The PDK used here is IHP SG13G2 with a modified .lib file: the timing, capacitance and power values were changed, while the .lef, .gds and wire RC files are unchanged. All results below are for the modified .lib, and differ from what the original PDK gives.

===== src/rtl/alu_pkg.sv =====
// alu_pkg: shared ALU datapath types and constants.
// Provides the add/subtract mode encoding, the result flag bundle and the saturation pattern helper.
package alu_pkg;

  localparam logic ADD = 1'b0;
  localparam logic SUB = 1'b1;

  typedef struct packed {
    logic c_out;
    logic overflow;
    logic zero;
  } flags_t;

  // Signed max (neg = 0) or signed min (neg = 1) for a w-bit word, right-aligned in 64 bits.
  function automatic logic [63:0] sat_pattern(input int unsigned w, input logic neg);
    logic [63:0] msb;
    msb = 64'd1 << (w - 1);
    return neg ? msb : (msb - 64'd1);
  endfunction

endpackage


===== src/rtl/addsub_slice.sv =====
// addsub_slice: one C-bit chunk of the skewed carry chain.
// Registers its sum chunk, carry-out and valid bit; everything holds while en is low.
module addsub_slice #(
  parameter int C = 8
) (
  input  logic         clk,
  input  logic         rst,
  input  logic         en,
  input  logic         vld_in,
  input  logic         cy_in,
  input  logic [C-1:0] a,
  input  logic [C-1:0] b,
  output logic [C-1:0] sum_nxt,
  output logic [C-1:0] sum_p,
  output logic         cy_p,
  output logic         vld_p
);

  logic [C:0] tot;

  assign tot     = {1'b0, a} + {1'b0, b} + {{C{1'b0}}, cy_in};
  assign sum_nxt = tot[C-1:0];

  always_ff @(posedge clk) begin
    if (rst) begin
      vld_p <= 1'b0;
      cy_p  <= 1'b0;
      sum_p <= '0;
    end else if (en) begin
      vld_p <= vld_in;
      cy_p  <= tot[C];
      sum_p <= sum_nxt;
    end
  end

endmodule


===== src/rtl/pipelined_addsub.sv =====
// pipelined_addsub: valid/ready add/subtract with the carry chain split over STAGES slices.
// Define SATURATE_EN to add the per-beat sat input that clamps signed overflow to max/min.
module pipelined_addsub
  import alu_pkg::*;
#(
  parameter int WIDTH  = 16,
  parameter int STAGES = 2
) (
  input  logic             clk,
  input  logic             rst,
  input  logic             in_valid,
  output logic             in_ready,
  input  logic [WIDTH-1:0] a,
  input  logic [WIDTH-1:0] b,
  input  logic             c_in,
  input  logic             sub,
`ifdef SATURATE_EN
  input  logic             sat,
`endif
  output logic             out_valid,
  input  logic             out_ready,
  output logic [WIDTH-1:0] sum,
  output logic             c_out,
  output logic             overflow,
  output logic             zero
);

  localparam int C = WIDTH / STAGES;

  logic             adv;
  logic [WIDTH-1:0] b_eff;
  logic             c0;
  logic [C-1:0]     a_ck   [STAGES];
  logic [C-1:0]     b_ck   [STAGES];
  logic [C-1:0]     s_nxt  [STAGES];
  logic [C-1:0]     s_p    [STAGES];
  logic [C-1:0]     res_ck [STAGES];
  logic             cy_ck  [STAGES];
  logic             vld_ck [STAGES];
  logic             cy_p   [STAGES];
  logic             vld_p  [STAGES];
  logic             zin    [STAGES];
  logic             ovf_nxt, zero_nxt, clamp_nxt;
  logic             ovf_p, zero_p;
  logic [WIDTH-1:0] raw;
  flags_t           flg;

  assign out_valid = vld_p[STAGES-1];
  assign adv       = !out_valid || out_ready;
  assign in_ready  = adv;
  assign b_eff     = (sub == SUB) ? ~b : b;
  assign c0        = (sub == SUB) ? ~c_in : c_in;

  // Stage 0 takes live inputs; slice k uses the carry registered by slice k-1.
  for (genvar k = 0; k < STAGES; k++) begin : g_slice
    if (k == 0) begin : g_head
      assign a_ck[0]   = a[C-1:0];
      assign b_ck[0]   = b_eff[C-1:0];
      assign cy_ck[0]  = c0;
      assign vld_ck[0] = in_valid;
      assign zin[0]    = 1'b1;
    end else begin : g_tail
      assign cy_ck[k]  = cy_p[k-1];
      assign vld_ck[k] = vld_p[k-1];
    end

    addsub_slice #(.C(C)) u_slice (
      .clk     (clk),
      .rst     (rst),
      .en      (adv),
      .vld_in  (vld_ck[k]),
      .cy_in   (cy_ck[k]),
      .a       (a_ck[k]),
      .b       (b_ck[k]),
      .sum_nxt (s_nxt[k]),
      .sum_p   (s_p[k]),
      .cy_p    (cy_p[k]),
      .vld_p   (vld_p[k])
    );
  end

  // Operand chunk k waits k cycles; the lower-chunks-zero bit rides alongside it.
  for (genvar k = 1; k < STAGES; k++) begin : g_skew
    logic [C-1:0] a_dl [k];
    logic [C-1:0] b_dl [k];
    logic         z_r;

    always_ff @(posedge clk) begin
      if (adv) begin
        a_dl[0] <= a[k*C +: C];
        b_dl[0] <= b_eff[k*C +: C];
        for (int i = 1; i < k; i++) begin
          a_dl[i] <= a_dl[i-1];
          b_dl[i] <= b_dl[i-1];
        end
        z_r <= zin[k-1] && (s_nxt[k-1] == '0);
      end
    end

    assign a_ck[k] = a_dl[k-1];
    assign b_ck[k] = b_dl[k-1];
    assign zin[k]  = z_r;
  end

  // Finished lower chunks are delayed until the top slice catches up.
  for (genvar j = 0; j < STAGES - 1; j++) begin : g_lo
    localparam int D = STAGES - 1 - j;
    logic [C-1:0] s_dl [D];

    always_ff @(posedge clk) begin
      if (rst) begin
        for (int i = 0; i < D; i++) s_dl[i] <= '0;
      end else if (adv) begin
        s_dl[0] <= s_p[j];
        for (int i = 1; i < D; i++) s_dl[i] <= s_dl[i-1];
      end
    end

    assign res_ck[j] = s_dl[D-1];
  end

  assign res_ck[STAGES-1] = s_p[STAGES-1];

  always_comb begin
    raw = '0;
    for (int j = 0; j < STAGES; j++) raw[j*C +: C] = res_ck[j];
  end

  assign ovf_nxt = (a_ck[STAGES-1][C-1] == b_ck[STAGES-1][C-1]) &&
                   (s_nxt[STAGES-1][C-1] != a_ck[STAGES-1][C-1]);

`ifdef SATURATE_EN
  logic        sat_f, clamp_p, neg_p;
  logic [63:0] sat_full;

  if (STAGES > 1) begin : g_sat
    logic sat_dl [STAGES-1];
    always_ff @(posedge clk) begin
      if (adv) begin
        sat_dl[0] <= sat;
        for (int i = 1; i < STAGES - 1; i++) sat_dl[i] <= sat_dl[i-1];
      end
    end
    assign sat_f = sat_dl[STAGES-2];
  end else begin : g_sat_direct
    assign sat_f = sat;
  end

  assign clamp_nxt = sat_f && ovf_nxt;
  assign sat_full  = sat_pattern(WIDTH, neg_p);
  assign sum       = clamp_p ? sat_full[WIDTH-1:0] : raw;
`else
  assign clamp_nxt = 1'b0;
  assign sum       = raw;
`endif

  assign zero_nxt = zin[STAGES-1] && (s_nxt[STAGES-1] == '0) && !clamp_nxt;

  // Flags are captured with the final sum chunk.
  always_ff @(posedge clk) begin
    if (rst) begin
      ovf_p  <= 1'b0;
      zero_p <= 1'b0;
`ifdef SATURATE_EN
      clamp_p <= 1'b0;
      neg_p   <= 1'b0;
`endif
    end else if (adv) begin
      ovf_p  <= ovf_nxt;
      zero_p <= zero_nxt;
`ifdef SATURATE_EN
      clamp_p <= clamp_nxt;
      neg_p   <= a_ck[STAGES-1][C-1];
`endif
    end
  end

  assign flg      = {cy_p[STAGES-1], ovf_p, zero_p};
  assign c_out    = flg.c_out;
  assign overflow = flg.overflow;
  assign zero     = flg.zero;

endmodule


===== config.mk =====
export PLATFORM = ihp-sg13g2
export DESIGN_NAME = pipelined_addsub
export DESIGN_NICKNAME = d
export VERILOG_FILES = /design/src/rtl/alu_pkg.sv /design/src/rtl/addsub_slice.sv /design/src/rtl/pipelined_addsub.sv
export SDC_FILE = /design/constraint.sdc
export NUM_CORES = 1
export LEC_CHECK = 0
export BUFFER_PORTS_ARGS = -buffer_cell sg13g2_buf_4
export CELL_PAD_IN_SITES_DETAIL_PLACEMENT = 1
export CELL_PAD_IN_SITES_GLOBAL_PLACEMENT = 1
export CORE_UTILIZATION = 40
export DETAILED_ROUTE_END_ITERATION = 12
export HOLD_SLACK_MARGIN = 0.03
export LIB_FILES = /design/modified/sg13g2_stdcell_typ_1p20V_25C.lib
export PLACE_DENSITY = 0.82
export RECOVER_POWER = 25
export SLEW_MARGIN = 20
export SYNTH_ARGS = -nofsm -noshare
export SYNTH_HDL_FRONTEND = slang
export SYNTH_SLANG_ARGS = --single-unit

===== constraint.sdc =====
create_clock -name clk -period 3.4 [get_ports clk]
set_input_delay 0.51 -clock clk [delete_from_list [all_inputs] [get_ports clk]]
set_output_delay 0.51 -clock clk [all_outputs]
set_load 0.01 [all_outputs]

===== ihp-sg13g2_excerpts/config.mk =====
# Some lines of ihp-sg13g2/config.mk
# A value set with ?= is a default, which the design's own settings replace.
export DONT_USE_CELLS += \
sg13g2_lgcp_1 \
sg13g2_sighold \
sg13g2_slgcp_1 \
sg13g2_dfrbp_2
export CORE_MARGIN ?= 17.5
export PLACE_DENSITY ?= 0.65
export MIN_ROUTING_LAYER    ?= Metal2
export MAX_ROUTING_LAYER    ?= Metal5

===== ihp-sg13g2_excerpts/tech.lef =====
# Some lines of ihp-sg13g2/lef/sg13g2_tech.lef
LAYER Metal2
  TYPE ROUTING ;
  DIRECTION VERTICAL ;
  PITCH 0.48 ;
  WIDTH 0.20 ;
END Metal2
LAYER Metal3
  TYPE ROUTING ;
  DIRECTION HORIZONTAL ;
  PITCH 0.42 ;
  WIDTH 0.20 ;
END Metal3
LAYER Metal4
  TYPE ROUTING ;
  DIRECTION VERTICAL ;
  PITCH 0.48 ;
  WIDTH 0.20 ;
END Metal4
LAYER Metal5
  TYPE ROUTING ;
  DIRECTION HORIZONTAL ;
  PITCH 0.42 ;
  WIDTH 0.20 ;
END Metal5
# Some lines of ihp-sg13g2/lef/sg13g2_stdcell.lef
SITE CoreSite
  CLASS CORE ;
  SIZE 0.48 BY 3.78 ;
END CoreSite

===== ihp-sg13g2_excerpts/setRC.tcl =====
# Some lines of ihp-sg13g2/setRC.tcl
# Resistance in kohm and capacitance in pF, per um of wire. Final timing uses extracted values instead.
set_layer_rc -layer Metal2 -resistance 2.53519E-03 -capacitance 1.69121E-04
set_layer_rc -layer Metal3 -resistance 1.54329E-03 -capacitance 1.82832E-04
set_layer_rc -layer Metal4 -resistance 6.31424E-04 -capacitance 1.66454E-04
set_layer_rc -layer Metal5 -resistance 6.84051E-04 -capacitance 8.57431E-05
set_wire_rc -signal -resistance 2.07259E-03 -capacitance 1.73072E-04
set_wire_rc -clock -resistance 2.48603E-03 -capacitance 1.44812E-04

===== ihp-sg13g2_excerpts/modified/cells.lib =====
/* modified .lib (not the original values) */
/* Excerpt of the modified library that the flow read. Cells: for some kinds of gate, the type with
   the most total area after synthesis of the first run. Some cells of the worst setup path after
   synthesis of the first run are included. Delay tables are given for some arcs of that path, cut
   to the rows and columns near its slews and loads. Where several tables fit an arc's edges, the
   slowest sets its delay; tables that set no delay on this path are left out. The other tables are
   samples, cut to their first index points. Everything else is left out. */
/* /design/modified/sg13g2_stdcell_typ_1p20V_25C.lib (modified) */
library (sg13g2_stdcell_typ_1p20V_25C) {
  delay_model : table_lookup;
  capacitive_load_unit (1,pf);
  leakage_power_unit : "1pW";
  time_unit : "1ns";
  voltage_unit : "1V";
  nom_voltage : 1.2;
  power_lut_template (POWER_7x7ds1) {
    variable_1 : input_transition_time;
    variable_2 : total_output_net_capacitance;
  }
  lu_table_template (TIMING_DELAY_7x7ds1) {
    variable_1 : input_net_transition;
    variable_2 : total_output_net_capacitance;
  }
  power_lut_template (passive_POWER_7x1ds1) {
    variable_1 : input_transition_time;
  }
  cell (sg13g2_a21oi_1) {
    area : 9.072;
    cell_leakage_power : 241.546;
    pin (Y) {
      direction : "output";
      function : "!((A1*A2)+B1)";
      max_capacitance : 0.3;
    }
    pin (A1) {
      direction : "input";
      capacitance : 0.00268239;
    }
    pin (A2) {
      direction : "input";
      capacitance : 0.00271405;
    }
    pin (B1) {
      direction : "input";
      capacitance : 0.00256168;
    }
  }
  cell (sg13g2_a221oi_1) {
    area : 14.5152;
    pin (Y) {
      direction : "output";
      function : "!((A1*A2)+(B1*B2)+C1)";
      max_capacitance : 0.3;
      timing () {
        related_pin : "A1";
        timing_sense : negative_unate;
        timing_type : combinational;
        when : "(A2 * B1 * !B2 * !C1)";
        cell_rise (TIMING_DELAY_7x7ds1) {
          index_1 ("0.0966, 0.174");
          index_2 ("0.001, 0.0234, 0.039");
          values ( \
            "0.182435, 0.45603, 0.642213", \
            "0.208995, 0.487017, 0.673595" \
          );
        }
      }
    }
    pin (A1) {
      direction : "input";
      capacitance : 0.00264023;
    }
    pin (A2) {
      direction : "input";
      capacitance : 0.0026722;
    }
    pin (B1) {
      direction : "input";
      capacitance : 0.00260283;
    }
    pin (B2) {
      direction : "input";
      capacitance : 0.00268833;
    }
    pin (C1) {
      direction : "input";
      capacitance : 0.00254175;
    }
  }
  cell (sg13g2_and2_1) {
    area : 9.072;
    cell_leakage_power : 156.875;
    pin (X) {
      direction : "output";
      function : "(A*B)";
      max_capacitance : 0.3;
      timing () {
        related_pin : "A";
        timing_sense : positive_unate;
        timing_type : combinational;
        cell_rise (TIMING_DELAY_7x7ds1) {
          index_1 ("0.0186, 0.0966");
          index_2 ("0.001, 0.0234, 0.039");
          values ( \
            "0.0775681, 0.158046, 0.209178", \
            "0.11523, 0.196847, 0.24789" \
          );
        }
      }
    }
    pin (A) {
      direction : "input";
      capacitance : 0.00289852;
    }
    pin (B) {
      direction : "input";
      capacitance : 0.00289118;
    }
  }
  cell (sg13g2_buf_1) {
    area : 7.2576;
    cell_leakage_power : 168.785;
    pin (X) {
      direction : "output";
      function : "A";
      max_capacitance : 0.3;
    }
    pin (A) {
      direction : "input";
      capacitance : 0.00228602;
    }
  }
  cell (sg13g2_buf_16) {
    area : 45.36;
    pin (X) {
      direction : "output";
      function : "A";
      max_capacitance : 4.8;
      timing () {
        related_pin : "A";
        timing_sense : positive_unate;
        timing_type : combinational;
        cell_fall (TIMING_DELAY_7x7ds1) {
          index_1 ("0.0186, 0.0966, 0.174");
          index_2 ("0.001, 0.3744");
          values ( \
            "0.0725913, 0.148994", \
            "0.115181, 0.193071", \
            "0.143458, 0.223697" \
          );
        }
      }
    }
    pin (A) {
      direction : "input";
      capacitance : 0.0172204;
    }
  }
  cell (sg13g2_dfrbpq_1) {
    area : 48.9888;
    cell_leakage_power : 1056.77;
    pin (Q) {
      direction : "output";
      function : "IQ";
      max_capacitance : 0.3;
      timing () {
        related_pin : "CLK";
        timing_sense : non_unate;
        timing_type : rising_edge;
        cell_rise (TIMING_DELAY_7x7ds1) {
          index_1 ("0.0186, 0.0966, 0.174");
          index_2 ("0.001, 0.0234, 0.039");
          values ( \
            "0.217274, 0.307963, 0.368172", \
            "0.269497, 0.360986, 0.421356", \
            "0.305177, 0.396498, 0.456853" \
          );
        }
      }
    }
    pin (CLK) {
      direction : "input";
      capacitance : 0.00227114;
      internal_power () {
        rise_power (passive_POWER_7x1ds1) {
          index_1 ("0.0186, 0.0966, 0.174");
          values ( \
            "0.0154655, 0.0149247, 0.0149617" \
          );
        }
      }
    }
    pin (D) {
      direction : "input";
      capacitance : 0.00116409;
    }
    pin (RESET_B) {
      direction : "input";
      capacitance : 0.00417106;
    }
    ff (IQ,IQN) {
      clear : "RESET_B'";
      clocked_on : "CLK";
      next_state : "D";
    }
  }
  cell (sg13g2_inv_1) {
    area : 5.4432;
    cell_leakage_power : 117.816;
    pin (Y) {
      direction : "output";
      function : "!(A)";
      max_capacitance : 0.3;
      timing () {
        related_pin : "A";
        timing_sense : negative_unate;
        timing_type : combinational;
        cell_rise (TIMING_DELAY_7x7ds1) {
          index_1 ("0.0186, 0.0966");
          index_2 ("0.001, 0.0234, 0.039");
          values ( \
            "0.0170687, 0.0704644, 0.106354", \
            "0.0330617, 0.105725, 0.143044" \
          );
        }
      }
    }
    pin (A) {
      direction : "input";
      capacitance : 0.00278143;
    }
  }
  cell (sg13g2_mux2_1) {
    area : 18.144;
    cell_leakage_power : 426.166;
    pin (X) {
      direction : "output";
      function : "(!S*A0)+(S*A1)";
      max_capacitance : 0.3;
      timing () {
        related_pin : "S";
        timing_sense : positive_unate;
        timing_type : combinational;
        when : "(!A0 * A1)";
        cell_fall (TIMING_DELAY_7x7ds1) {
          index_1 ("0.0186, 0.0966");
          index_2 ("0.001, 0.0234");
          values ( \
            "0.121219, 0.194995", \
            "0.155366, 0.229398" \
          );
        }
      }
    }
    pin (A0) {
      direction : "input";
      capacitance : 0.00264152;
    }
    pin (A1) {
      direction : "input";
      capacitance : 0.00274038;
    }
    pin (S) {
      direction : "input";
      capacitance : 0.00479779;
    }
  }
  cell (sg13g2_nand2_1) {
    area : 7.2576;
    cell_leakage_power : 109.682;
    pin (Y) {
      direction : "output";
      function : "!(A*B)";
      max_capacitance : 0.3;
      internal_power () {
        related_pin : "B";
        rise_power (POWER_7x7ds1) {
          index_1 ("0.0186, 0.0966, 0.174");
          index_2 ("0.001, 0.0234");
          values ( \
            "0.00182224, 0.00196007", \
            "0.00167973, 0.0018329", \
            "0.00178841, 0.00177529" \
          );
        }
      }
    }
    pin (A) {
      direction : "input";
      capacitance : 0.00279935;
    }
    pin (B) {
      direction : "input";
      capacitance : 0.00288878;
    }
  }
  cell (sg13g2_nand3_1) {
    area : 9.072;
    pin (Y) {
      direction : "output";
      function : "!(A*B*C)";
      max_capacitance : 0.3;
      timing () {
        related_pin : "C";
        timing_sense : negative_unate;
        timing_type : combinational;
        cell_fall (TIMING_DELAY_7x7ds1) {
          index_1 ("0.3294, 0.6408, 1.263");
          index_2 ("0.001, 0.0234");
          values ( \
            "0.165154, 0.395875", \
            "0.205997, 0.496296", \
            "0.256097, 0.650838" \
          );
        }
      }
    }
    pin (A) {
      direction : "input";
      capacitance : 0.00279338;
    }
    pin (B) {
      direction : "input";
      capacitance : 0.00291921;
    }
    pin (C) {
      direction : "input";
      capacitance : 0.00288979;
    }
  }
  cell (sg13g2_nor2_1) {
    area : 7.2576;
    cell_leakage_power : 186.578;
    pin (Y) {
      direction : "output";
      function : "!(A+B)";
      max_capacitance : 0.3;
    }
    pin (A) {
      direction : "input";
      capacitance : 0.00231092;
    }
    pin (B) {
      direction : "input";
      capacitance : 0.00221849;
    }
  }
  cell (sg13g2_nor3_2) {
    area : 16.3296;
    pin (Y) {
      direction : "output";
      function : "!(A+B+C)";
      max_capacitance : 0.6;
      timing () {
        related_pin : "A";
        timing_sense : negative_unate;
        timing_type : combinational;
        cell_fall (TIMING_DELAY_7x7ds1) {
          index_1 ("0.0966, 0.174");
          index_2 ("0.001, 0.0468");
          values ( \
            "0.0651055, 0.147513", \
            "0.0855088, 0.189657" \
          );
        }
      }
    }
    pin (A) {
      direction : "input";
      capacitance : 0.00437736;
    }
    pin (B) {
      direction : "input";
      capacitance : 0.00437137;
    }
    pin (C) {
      direction : "input";
      capacitance : 0.00423461;
    }
  }
  cell (sg13g2_o21ai_1) {
    area : 9.072;
    cell_leakage_power : 178.562;
    pin (Y) {
      direction : "output";
      function : "!((A1+A2)*B1)";
      max_capacitance : 0.3;
      timing () {
        related_pin : "A2";
        timing_sense : negative_unate;
        timing_type : combinational;
        cell_rise (TIMING_DELAY_7x7ds1) {
          index_1 ("0.0186, 0.0966");
          index_2 ("0.001, 0.0234, 0.039");
          values ( \
            "0.0532203, 0.196891, 0.2946", \
            "0.0799866, 0.229313, 0.327342" \
          );
        }
      }
    }
    pin (A1) {
      direction : "input";
      capacitance : 0.00286582;
    }
    pin (A2) {
      direction : "input";
      capacitance : 0.00283951;
    }
    pin (B1) {
      direction : "input";
      capacitance : 0.00272819;
    }
  }
  cell (sg13g2_or2_1) {
    area : 9.072;
    cell_leakage_power : 199.917;
    pin (X) {
      direction : "output";
      function : "(A+B)";
      max_capacitance : 0.3;
      timing () {
        related_pin : "A";
        timing_sense : positive_unate;
        timing_type : combinational;
        cell_rise (TIMING_DELAY_7x7ds1) {
          index_1 ("0.0186, 0.0966, 0.174");
          index_2 ("0.001, 0.0234, 0.039");
          values ( \
            "0.0479117, 0.10399, 0.140908", \
            "0.0795008, 0.136024, 0.172987", \
            "0.0998725, 0.157134, 0.194063" \
          );
        }
      }
    }
    pin (A) {
      direction : "input";
      capacitance : 0.00266625;
    }
    pin (B) {
      direction : "input";
      capacitance : 0.00248089;
    }
  }
  cell (sg13g2_tiehi) {
    area : 7.2576;
    cell_leakage_power : 137.036;
    pin (L_HI) {
      direction : "output";
      function : "1";
    }
  }
  cell (sg13g2_xnor2_1) {
    area : 14.5152;
    cell_leakage_power : 225.93;
    pin (Y) {
      direction : "output";
      function : "!(A^B)";
      max_capacitance : 0.3;
      timing () {
        related_pin : "A";
        timing_sense : non_unate;
        timing_type : combinational;
        cell_rise (TIMING_DELAY_7x7ds1) {
          index_1 ("0.0186, 0.0966");
          index_2 ("0.001, 0.0234, 0.039");
          values ( \
            "0.0718029, 0.246068, 0.364778", \
            "0.108158, 0.28853, 0.40772" \
          );
        }
      }
      internal_power () {
        related_pin : "B";
        rise_power (POWER_7x7ds1) {
          index_1 ("0.0186, 0.0966, 0.174");
          index_2 ("0.001, 0.0234, 0.039");
          values ( \
            "0.00962514, 0.00958514, 0.00936677", \
            "0.00921714, 0.0094079, 0.00936154", \
            "0.00922389, 0.00942476, 0.00935822" \
          );
        }
      }
    }
    pin (A) {
      direction : "input";
      capacitance : 0.0059591;
    }
    pin (B) {
      direction : "input";
      capacitance : 0.00539361;
    }
  }
}

The following results are with the modified .lib, not the original.
; Word-level counts from Yosys, hierarchy flattened
; Memories as Yosys holds them, arrays and structs flattened.
; Cells that the tools add are included.
[word_totals]
register_bits = 23
ramBits = 24
inputBits = 38
out_inout_bits = 21
n_memories = 3
[op_classes]
add_sub_neg = 4
n_eq_ne = 2
mux = 10
bitwise_logic = 2
reduce_logical = 7
[memory_table]
columns = name, depth, word_bits, read_ports, rd_ports_with_merged_regs, write_ports, line
row1 = g_lo[0].s_dl, 1, 8, 1, 0, 1, pipelined_addsub.sv:108  ; logic [C-1:0] s_dl [D];
row2 = g_skew[1].a_dl, 1, 8, 1, 0, 1, pipelined_addsub.sv:84  ; logic [C-1:0] a_dl [k];
row3 = g_skew[1].b_dl, 1, 8, 1, 0, 1, pipelined_addsub.sv:85  ; logic [C-1:0] b_dl [k];
[op_table]
columns = cell, n
row1 = $add A8 B8 Y9, 2
row2 = $add A9 B1 Y9, 2
row3 = $logic_not A8 Y1, 2
row4 = $mux W16, 1
row5 = $not A16 Y16, 1
row6 = $mux W1, 8
row7 = $mux W8, 1
row8 = $reduce_or A8 Y1, 1
row9 = $logic_and A1 B1 Y1, 2
row10 = $eq A1 B1 Y1, 1
row11 = $logic_not A1 Y1, 1
row12 = $logic_or A1 B1 Y1, 1
row13 = $ne A1 B1 Y1, 1
row14 = $not A1 Y1, 1

; Depth between registers and ports, before layout
; Gate-level depths: netlist of the first run.
[logic_depth]
word_depth = 7
depth_mapped = 11
mapped_depth_nobuf = 9

; By module
; From an unflattened synthesis of the first run, not the netlist that was laid out.
[unflattened]
cells_unflattened = 389
hier_area_um2 = 5905.6
[by_module_without_submodules]
columns = mod, instances, cells_per_inst, area_per_inst_um2
row1 = addsub_slice, 2, 135, 1734.4
row2 = pipelined_addsub, 1, 119, 2436.7

; Worst setup path after synthesis of the first run
; Ideal clock, no wire load.
[synth_timing]
kind = in2reg
startpoint = in sub
endpoint = reg g_skew[1].z_r
setup_time_ps = 174
arrival_time_ps = 2065
required_ps = 3226
path_slack_ps = 1161
stages = 9
path_cell_list = buf_16 -> xnor2_1 -> a221oi_1 -> a221oi_1 -> nand3_1 -> a221oi_1 -> nor3_2 -> mux2_1 -> o21ai_1
[synth_between]
elab_chain_len = 4
word_cells_on_any_way = 5
cone_classes = add/sub (2) / mux (2) / reduce/logical (1)
[synth_rtl]
columns = item, line
row1 = start: declaration, pipelined_addsub.sv:16  ; input logic sub,
row2 = $mux W16, pipelined_addsub.sv:51  ; assign b_eff = (sub == SUB) ? ~b : b;
row3 = $add A8 B8 Y9, addsub_slice.sv:21  ; assign tot = {1'b0, a} + {1'b0, b} + {{C{1'b0}}, cy_in};
row4 = $add A9 B1 Y9 (*), addsub_slice.sv:21
row5 = $logic_not A8 Y1 (*), pipelined_addsub.sv:96  ; z_r <= zin[k-1] && (s_nxt[k-1] == '0);
row6 = end signal: assignment, pipelined_addsub.sv:96
row7 = end: declaration, pipelined_addsub.sv:86  ; logic z_r;
; Every way passes the cells marked *; elsewhere a longest branch is shown, timed or not.
; A chain may end at the register's enable or synchronous reset.

; Worst setup path in the final report of the first run
[layout_timing]
startpoint = in sub
endpoint = reg g_slice[0].u_slice.sum_p[7]
[layout_between]
elab_chain_len = 3
word_cells_on_any_way = 4
cone_classes = add/sub (2) / mux (2)
[layout_rtl]
columns = item, line
row1 = $mux W16, pipelined_addsub.sv:51
row2 = $add A8 B8 Y9, addsub_slice.sv:21
row3 = $add A9 B1 Y9 (*), addsub_slice.sv:21
row4 = end signal: assignment, addsub_slice.sv:32  ; sum_p <= sum_nxt;
row5 = end: declaration, addsub_slice.sv:14  ; output logic [C-1:0] sum_p,
; Marked as above.

; The excerpt's cells in the synthesized netlist of the first run
[synth_cells_by_type]
columns = cell_type, n, area_um2
row1 = dfrbpq_1, 47, 2302.5
row2 = xnor2_1, 34, 493.5
row3 = nand2_1, 60, 435.5
row4 = a21oi_1, 36, 326.6
row5 = o21ai_1, 32, 290.3
row6 = mux2_1, 11, 199.6
row7 = nor2_1, 26, 188.7
row8 = buf_1, 15, 108.9
row9 = a221oi_1, 7, 101.6
row10 = nand3_1, 11, 99.8
row11 = inv_1, 17, 92.5
row12 = and2_1, 7, 63.5
row13 = or2_1, 6, 54.4
row14 = buf_16, 1, 45.4
row15 = nor3_2, 1, 16.3
row16 = tiehi, 1, 7.3
row17 = types not in the excerpt (13), 60, 705.7
row18 = total, 372, 5532.0

; Worst setup path after synthesis of the first run, arc by arc
; Ideal clock, no wire load.
[synth_launch]
kind = in2reg
port_arrival_ns = 0.5100
[synth_path_arcs]
columns = cell_type, pins, edges, input_slew_ns, fanout, output_load_pF, arc_delay_ns
row1 = buf_16, A -> X, fall -> fall, 0.0000, 10, 0.0357, 0.0695
row2 = xnor2_1, A -> Y, fall -> rise, 0.0253, 4, 0.0133, 0.1712
row3 = a221oi_1, A2 -> Y, rise -> fall, 0.1833, 1, 0.0026, 0.1655
row4 = a221oi_1, A2 -> Y, fall -> rise, 0.1119, 6, 0.0174, 0.4056
row5 = nand3_1, C -> Y, rise -> fall, 0.3829, 1, 0.0027, 0.1901
row6 = a221oi_1, A1 -> Y, fall -> rise, 0.1095, 1, 0.0043, 0.2276
row7 = nor3_2, A -> Y, rise -> fall, 0.1700, 3, 0.0134, 0.1123
row8 = mux2_1, S -> X, fall -> fall, 0.0741, 1, 0.0027, 0.1511
row9 = o21ai_1, A2 -> Y, fall -> rise, 0.0406, 1, 0.0012, 0.0618
[synth_path_end]
arrival_time_ns = 2.0646
required_ns = 3.2259
path_slack_ns = 1.1613

The following results are with the modified .lib, not the original.
==> results of run 1 <==
## cell families (layout without fill, tap and decap cells)
| family | Yosys count | in the layout |
|---|---|---|
| xor gates and xnor gates | 47 | 47 |
| and+or+nand+nor | 152 | 152 |
| AOI/OAI and AO/OA | 80 | 80 |
| buffers and inverters | 33 | 106 |
| DFF | 47 | 47 |
| muxes | 12 | 12 |
| other | 1 | 47 |
## final timing paths
check / start / endpoint / slack, ps / depth (start not counted)
hold reg to reg: g_slice[0].u_slice.vld_p$_SDFFE_PP0P_ / g_slice[1].u_slice.vld_p$_SDFFE_PP0P_ / 380 / 2
setup reg to reg: g_skew[1].a_dl[0][0]$_DFFE_PP_ / zero$_SDFFE_PP0P_ / 1350 / 9
hold / removal: g_slice[0].u_slice.vld_p$_SDFFE_PP0P_ / g_slice[1].u_slice.vld_p$_SDFFE_PP0P_ / 380 / 2
setup / recovery: sub / g_slice[0].u_slice.sum_p[7]$_SDFFE_PP0P_ / 850 / 10
## layer usage
layer / track usage / vias to the layer above
Metal4: 0 / 0
Metal5: 0 / -
Metal2: 0.178 / 1195
Metal1: - / 1490
Metal3: 0.0989 / 30
## metrics by stage
stage | utilization | worst slack, ps | instances
2_1_floorplan | - | 1160 | 418
6_report | 0.515 | 855 | 491
3_3_place_gp | 0.505 | 753 | 481
5_1_grt | 0.515 | 724 | 491
4_1_cts | 0.515 | 908 | 491
3_5_place_dp | 0.505 | 625 | 481
## cell usage after synthesis, drive strengths merged, types with 7 or more instances
master / n / share of area
xnor2: 34 / 0.089
xor2: 13 / 0.034
dfrbpq: 47 / 0.42
a21oi: 36 / 0.059
nor2: 26 / 0.034
nand3: 11 / 0.018
buf: 16 / 0.028
nand2b: 9 / 0.016
and2: 7 / 0.011
a221oi: 7 / 0.018
mux2: 11 / 0.036
nand2: 60 / 0.079
nor3: 11 / 0.019
o21ai: 32 / 0.052
inv: 17 / 0.017
## worst max-delay path: cells and delay by family
kind,cells,cell delay (ps)
buf+inv,2,290
simple gates,2,380
xor+xnor,2,420
compound gates,4,1040
## sequential cells by signal, summed over array words and instances (netlist names)
signal / flops
g_slice.u_slice.sum_p: 16
overflow: 1
g_slice.u_slice.vld_p: 2
g_skew.z_r: 1
g_slice.u_slice.cy_p: 2
zero: 1
g_skew.a_dl: 8
g_lo.s_dl: 8
g_skew.b_dl: 8
## cell type report
class,instances,area (um2),area share
inverter,17,92.5,0.0135
clock buffer,10,138,0.0201
multi-input combinational,291,2980,0.435
sequential,47,2300,0.336
tie,47,341,0.0498
timing repair buffer,79,994,0.145
## power by group
group	switching, uW	internal, uW	total (uW)
registers	30.2	1160	1190
logic	144	180	325
clock network	105	118	224
total	280	1450	1730
==> impl_metrics.ini, run 1 <==
[status]
outcome = finished clean

[yosys]
synth-xor-area-share = 0.123
synth_warnings = 1
synthSimpleGateAreaFrac = 0.231
synthMuxAreaShare = 0.0430
synth-compound-area-share = 0.140
yosysSeqAreaShare = 0.416
synth_comb_area_leader = simple AND/OR/NAND/NOR gates
avgSynthCellArea_um2 = 14.9
netlist_instances = 372
synth_ff_type = dfrbpq_1
synth_area_um2 = 5530
ys_types = 29
synth_seq_cells = 47

[power]
power_leakage_uw = 0.854
total_power_uw = 1730
max-vdd-ir-drop_mv = 3.63
p_per_area_nw_per_um2 = 253

[clock_tree]
clock-root-buffer = buf_4
clock_sinks = 47
cts.repair.resized = 0
insertion_delay_ps = 270
cts_buffer_depth = 2
path_clk_slew_ps = 50
htree_levels = 3
cts_buffers = 9
cts_tree = built
cts_setup_buffers = 0
hold_buffers = 0

[route]
drt-total-wl_mm = 11.1
wl_metal2_mm = 6.44
drtIter0Drc = 134
first_pass_iters = 4
drc_errors = 0
num_vias = 2715
highest_layer = Metal4
wl_per_cell_um = 22.6
route.metal3.wl_mm = 4.51
dr_wl_metal4_um = 153
vias_per_cell = 5.53
drtAntennaViolNets = 0

[final_layout]
fin_area_um2 = 6840
n_antenna_cell = 0
nNetsFinal = 530
final_common_cell = nand2_1
final_layout_size_suffix_gt1_frac = 0.108
area.growth.synth_to_final_pct = 23.7
nFillCells = 959
mostFrequentLayoutCells = 60 x nand2_1, 51 x buf_4, 47 x dfrbpq_1, 47 x tiehi, 36 x a21oi_1

[floorplanning]
tap_cells = 0
die_y_um = 153
initial_core_util = 0.417
coreArea_um2 = 13300
rows = 30
fp.dieW_um = 153
dieArea_um2 = 23300
ios = 59

[critical_path]
crit_fanout = 8
worst_path_most_repeated_cell = a221oi_1
required_ps = 3490
crit_slowest_cell = a221oi_1
max_stage_delay_ps = 510
end_kind = register
crit_path_cell_trace = buf_4 > buf_1 > xnor2_1 > a221oi_1 > a221oi_1 > nand3_1 > a221oi_1 > nor3_2 > xnor2_1 > o21ai_1
startpoint_type = input port
crit_type = input port to register
critPathArrivalTime_ps = 2640

[placed_design]
numPortBuffers = 58
finalWeightedCongestion = 0.495
placed_area_um2 = 6710
dp_hpwl_mm = 9.23

[sta]
period_needed_ps = 2550
worst_slew_pin_slew_ps = 498
drv_fanout = 0
hold_viol = 0
drv_slew = 0
skew_ps = 2.51
slew_headroom = 0.801
fin_setup_tns_ps = 0
period_share = 0.749
rsz0062_at_grt = no
whs_ps = 385
max_freq_mhz = 393
setup_viol_count_final = 0

[global_route]
overflow = 0
antenna_found_initial = 0
grt_use_total = 0.0668
grt_pass1_vias = 2984
grt_pass1_wl_mm = 18.3
grt_max_degree = 9

[job]
maxCapViolations = 0

[worst_hold_path]
hold_class = register to register
(Power assumes the default switching activity.)
==> run 2: changes to the inputs <==
- clock period: 3.4 -> 2.6 ns (I/O delays scaled with it)
The following results are with the modified .lib, not the original.
==> impl_metrics.ini, run 2 (synthesis gave the netlist of run 1 again) <==
[global_route]
antenna_found_initial = 0
grt_pass1_vias = 2994
grt_pass1_wl_mm = 18.5
grt_use_total = 0.0678
overflow = 0
grt_max_degree = 9

[sta]
worst_slew_pin_slew_ps = 481
whs_ps = 312
max_freq_mhz = 448
drv_slew = 0
slew_headroom = 0.808
period_needed_ps = 2230
hold_viol = 0
rsz0062_at_grt = no
drv_fanout = 0
fin_ws_ps = 368
skew_ps = 5.92
fin_setup_tns_ps = 0
setup_viol_count_final = 0
period_share = 0.859

[critical_path]
crit_fanout = 7
crit_cells = 10
critPathTopFamily = simple AND/OR/NAND/NOR gates
critPathArrivalTime_ps = 2330
worst-r2r-setup-slack_ps = 550
max_stage_delay_ps = 440
startpoint_type = input port
path_buf_inv = 1
crit_type = input port to register
end_kind = register
r2r_cells = 9
required_ps = 2700
crit_slowest_cell = a221oi_1
crit_path_cell_trace = buf_4 > nand2b_1 > nand4_1 > and2_1 > a221oi_1 > nand2_1 > mux4_1 > nand3_1 > mux2_1 > o21ai_1

[final_layout]
final_common_cell = nand2_1
mostFrequentLayoutCells = 60 x nand2_1, 50 x buf_4, 47 x dfrbpq_1, 47 x tiehi, 36 x a21oi_1
nNetsFinal = 529
stdcell_count = 490
n_antenna_cell = 0
area.growth.synth_to_final_pct = 23.5
largest_reg_flops = 16
nFillCells = 952
largest_register = g_slice.u_slice.sum_p
final_layout_size_suffix_gt1_frac = 0.108

[clock_tree]
hold_buffers = 0
path_clk_slew_ps = 50
htree_levels = 3
clock-root-buffer = buf_4
cts_buffers = 9
clock_sinks = 47
cts_buffer_depth = 2
cts_setup_buffers = 0
cts_tree = built
insertion_delay_ps = 270
cts.repair.resized = 0

[route]
drtIter0Drc = 131
num_vias = 2785
drt-total-wl_mm = 11.0
first_pass_iters = 4
dr_wl_metal4_um = 163
wl_metal2_mm = 6.40
route.metal3.wl_mm = 4.41
vias_per_cell = 5.68
drc_errors = 0
wl_per_cell_um = 22.4
drtAntennaViolNets = 0

[placed_design]
numPortBuffers = 58
dpl_worst_slack_ps = 97.5
dp_hpwl_mm = 9.17
finalWeightedCongestion = 0.493
place_inst = 480

[power]
p_switching_uw = 367
intPower_uw = 1900
p_per_area_nw_per_um2 = 332
power_leakage_uw = 0.855
sw_frac_of_total = 0.162
combPwrFrac = 0.186
max-vdd-ir-drop_mv = 7.43
power.share.clock = 0.131
pwr-share-seq = 0.683

[floorplanning]
dieArea_um2 = 23300
die_y_um = 153
ios = 59
tap_cells = 0
coreArea_um2 = 13300
fp.dieW_um = 153
initial_core_util = 0.417
rows = 30

[job]
maxCapViolations = 0

[worst_hold_path]
hold_depth = 2
hold_class = input port to register

[status]
outcome = finished clean
[run 2: metrics by stage]
stage	utilization	cell area (um2)	total power, uW
after CTS	0.515	6840	2290
after global placement	0.505	6700	1990
after detailed placement	0.505	6700	2000
after floorplan	-	5870	1830
after global routing	0.514	6830	2370
final	0.514	6830	2270
[run 2: layout make-up]
class / count / area (um2) / area share
clock buffer: 10 / 138 / 0.0202
inverter: 17 / 92.5 / 0.0135
multi-input combinational: 291 / 2980 / 0.436
sequential: 47 / 2300 / 0.337
tie: 47 / 341 / 0.0499
timing repair buffer: 78 / 982 / 0.144
[run 2: worst paths after layout]
path | startpoint | endpoint
max | b[0] | g_skew[1].z_r$_DFFE_PP_
min | rst | g_slice[1].u_slice.sum_p[3]$_SDFFE_PP0P_
max reg2reg | g_skew[1].b_dl[0][0]$_DFFE_PP_ | zero$_SDFFE_PP0P_
min reg2reg | g_skew[1].z_r$_DFFE_PP_ | g_skew[1].z_r$_DFFE_PP_
[run 2: worst register-to-register path: cells and delay by family, from the launching register on]
family	cells	stage delay, ps
DFF	1	300
and+or+nand+nor	4	540
AOI/OAI and AO/OA	4	860
muxes	1	180
[run 2: routing by layer]
metal / global-route usage / vias to the layer above / share of wire
Metal5: 0 / - / 0
Metal4: 0 / 0 / 0.015
Metal3: 0.0957 / 40 / 0.40
Metal2: 0.187 / 1256 / 0.58
Metal1: - / 1489 / -
[run 2: power by group through the flow]
| stage | sequential [uW] | combinational [uW] | clock, uW |
|---|---|---|---|
| final | 1550 | 422 | 296 |
| after global routing | 1550 | 472 | 338 |
| after CTS | 1550 | 432 | 308 |
| after detailed placement | 1570 | 431 | 0 |
| after global placement | 1570 | 418 | 0 |
| after floorplan | 1570 | 269 | 0 |
==> run 3: changes to the inputs <==
- MAX_ROUTING_LAYER: unset -> Metal4
- SKIP_LAST_GASP: unset -> 1
The following results are with the modified .lib, not the original.
==> impl_metrics.ini, run 3 (synthesis gave the netlist of run 1 again) <==
[floorplanning]
rows = 30
ios = 59
coreArea_um2 = 13300
tap_cells = 0
fp.dieW_um = 153
die_y_um = 153
initial_core_util = 0.417
dieArea_um2 = 23300

[clock_tree]
clock-root-buffer = buf_4
htree_levels = 3
insertion_delay_ps = 270
cts_setup_buffers = 0
hold_buffers = 0
cts_tree = built
cts.repair.resized = 0
cts_buffer_depth = 2
cts_buffers = 9
path_clk_slew_ps = 50
clock_sinks = 47

[power]
max-vdd-ir-drop_mv = 7.43
p_per_area_nw_per_um2 = 332
power_leakage_uw = 0.855

[route]
drt-total-wl_mm = 11.0
num_vias = 2771
vias_per_cell = 5.66
wl_per_cell_um = 22.4
first_pass_iters = 4
drtIter0Drc = 129
drtAntennaViolNets = 0
drc_errors = 0

[global_route]
grt_use_total = 0.0944
grt_max_degree = 9
grt_pass1_vias = 3012
overflow = 0
antenna_found_initial = 0
grt_pass1_wl_mm = 18.6

[job]
maxCapViolations = 0

[sta]
rsz0062_at_grt = no
period_share = 0.866
worst_slew_pin_slew_ps = 487
period_needed_ps = 2250
slew_headroom = 0.806
fin_setup_tns_ps = 0
drv_slew = 0
drv_fanout = 0
hold_viol = 0
skew_ps = 6.06
max_freq_mhz = 444
setup_viol_count_final = 0

[final_layout]
mostFrequentLayoutCells = 60 x nand2_1, 50 x buf_4, 47 x dfrbpq_1, 47 x tiehi, 36 x a21oi_1
largest_register = g_slice.u_slice.sum_p
final_layout_size_suffix_gt1_frac = 0.108
final-seq-area_um2 = 2300
nNetsFinal = 529
largest_reg_flops = 16
fin_area_um2 = 6830
final_common_cell = nand2_1
n_antenna_cell = 0
area.growth.synth_to_final_pct = 23.5
multiInputGateArea_um2 = 2980
nFillCells = 952

[critical_path]
critPathArrivalTime_ps = 2350
required_ps = 2700
crit_start = b[0]
crit_type = input port to register
r2r_start = g_skew[1].b_dl[0][0]$_DFFE_PP_
worst-r2r-setup-slack_ps = 540
end_kind = register
crit_fanout = 7
startpoint_type = input port
r2r_cells = 9
regToRegEndpoint = zero$_SDFFE_PP0P_

[placed_design]
numPortBuffers = 58
finalWeightedCongestion = 0.609
dp_hpwl_mm = 9.17
placed_area_um2 = 6700

[worst_hold_path]
worstHoldEndpoint = g_slice[1].u_slice.sum_p[3]$_SDFFE_PP0P_
min_from = rst
hold_depth = 2
hold_class = input port to register

[status]
outcome = finished clean
==> run 3: cell counts in the layout (fill, tap and decap cells not counted) <==
No cell type changed its count.
==> run 3: how the worst max path moves through the flow <==
stage,end,slack [ps],cells past startpoint
global placement,g_skew[1].z_r$_DFFE_PP_,200,10
global route,g_slice[0].u_slice.sum_p[7]$_SDFFE_PP0P_,240,10
CTS,g_skew[1].z_r$_DFFE_PP_,390,10
detailed placement,g_skew[1].z_r$_DFFE_PP_,100,10
finish,g_skew[1].z_r$_DFFE_PP_,350,10
floorplan,g_skew[1].z_r$_DFFE_PP_,480,9
==> run 3: per-layer routing <==
layer	vias up	global-route usage	part of all wire	wire, um
Metal1	1489	-	-	-
Metal2	1237	0.187	0.58	6400
Metal3	45	0.0955	0.40	4400
Metal4	0	0	0.017	182
Metal5	-	-	0	0
==> run 3: stage by stage <==
step | hold WS (ps) | cells | setup WS [ps] | utilization | power, uW
after detailed placement | 380 | 480 | 97.5 | 0.505 | 2000
after CTS | 303 | 490 | 385 | 0.515 | 2290
final | 314 | 490 | 348 | 0.514 | 2270
after global routing | 292 | 490 | 245 | 0.514 | 2370
after global placement | 368 | 480 | 203 | 0.505 | 1990
after floorplan | 348 | 418 | 481 | - | 1830
==> run 3: power breakdown <==
group	total, uW	switching, uW	internal, uW
sequential	1550	37.6	1510
clock	298	142	154
combinational	422	188	234
==> run 3: critical path, cell delays in order <==
cell      delay [ps]
buf_4            100
nand2b_1         110
nand4_1          260
and2_1           180
a221oi_1         450
nand2_1          300
mux4_1           220
nand3_1          120
mux2_1           160
o21ai_1           70
==> run 3: final cells by class <==
cell class	instances	area share
Inverter	17	0.0135
Timing Repair Buffer	78	0.144
Multi-Input combinational cell	291	0.436
Clock buffer	10	0.0202
Sequential cell	47	0.337
Tie cell	47	0.0499
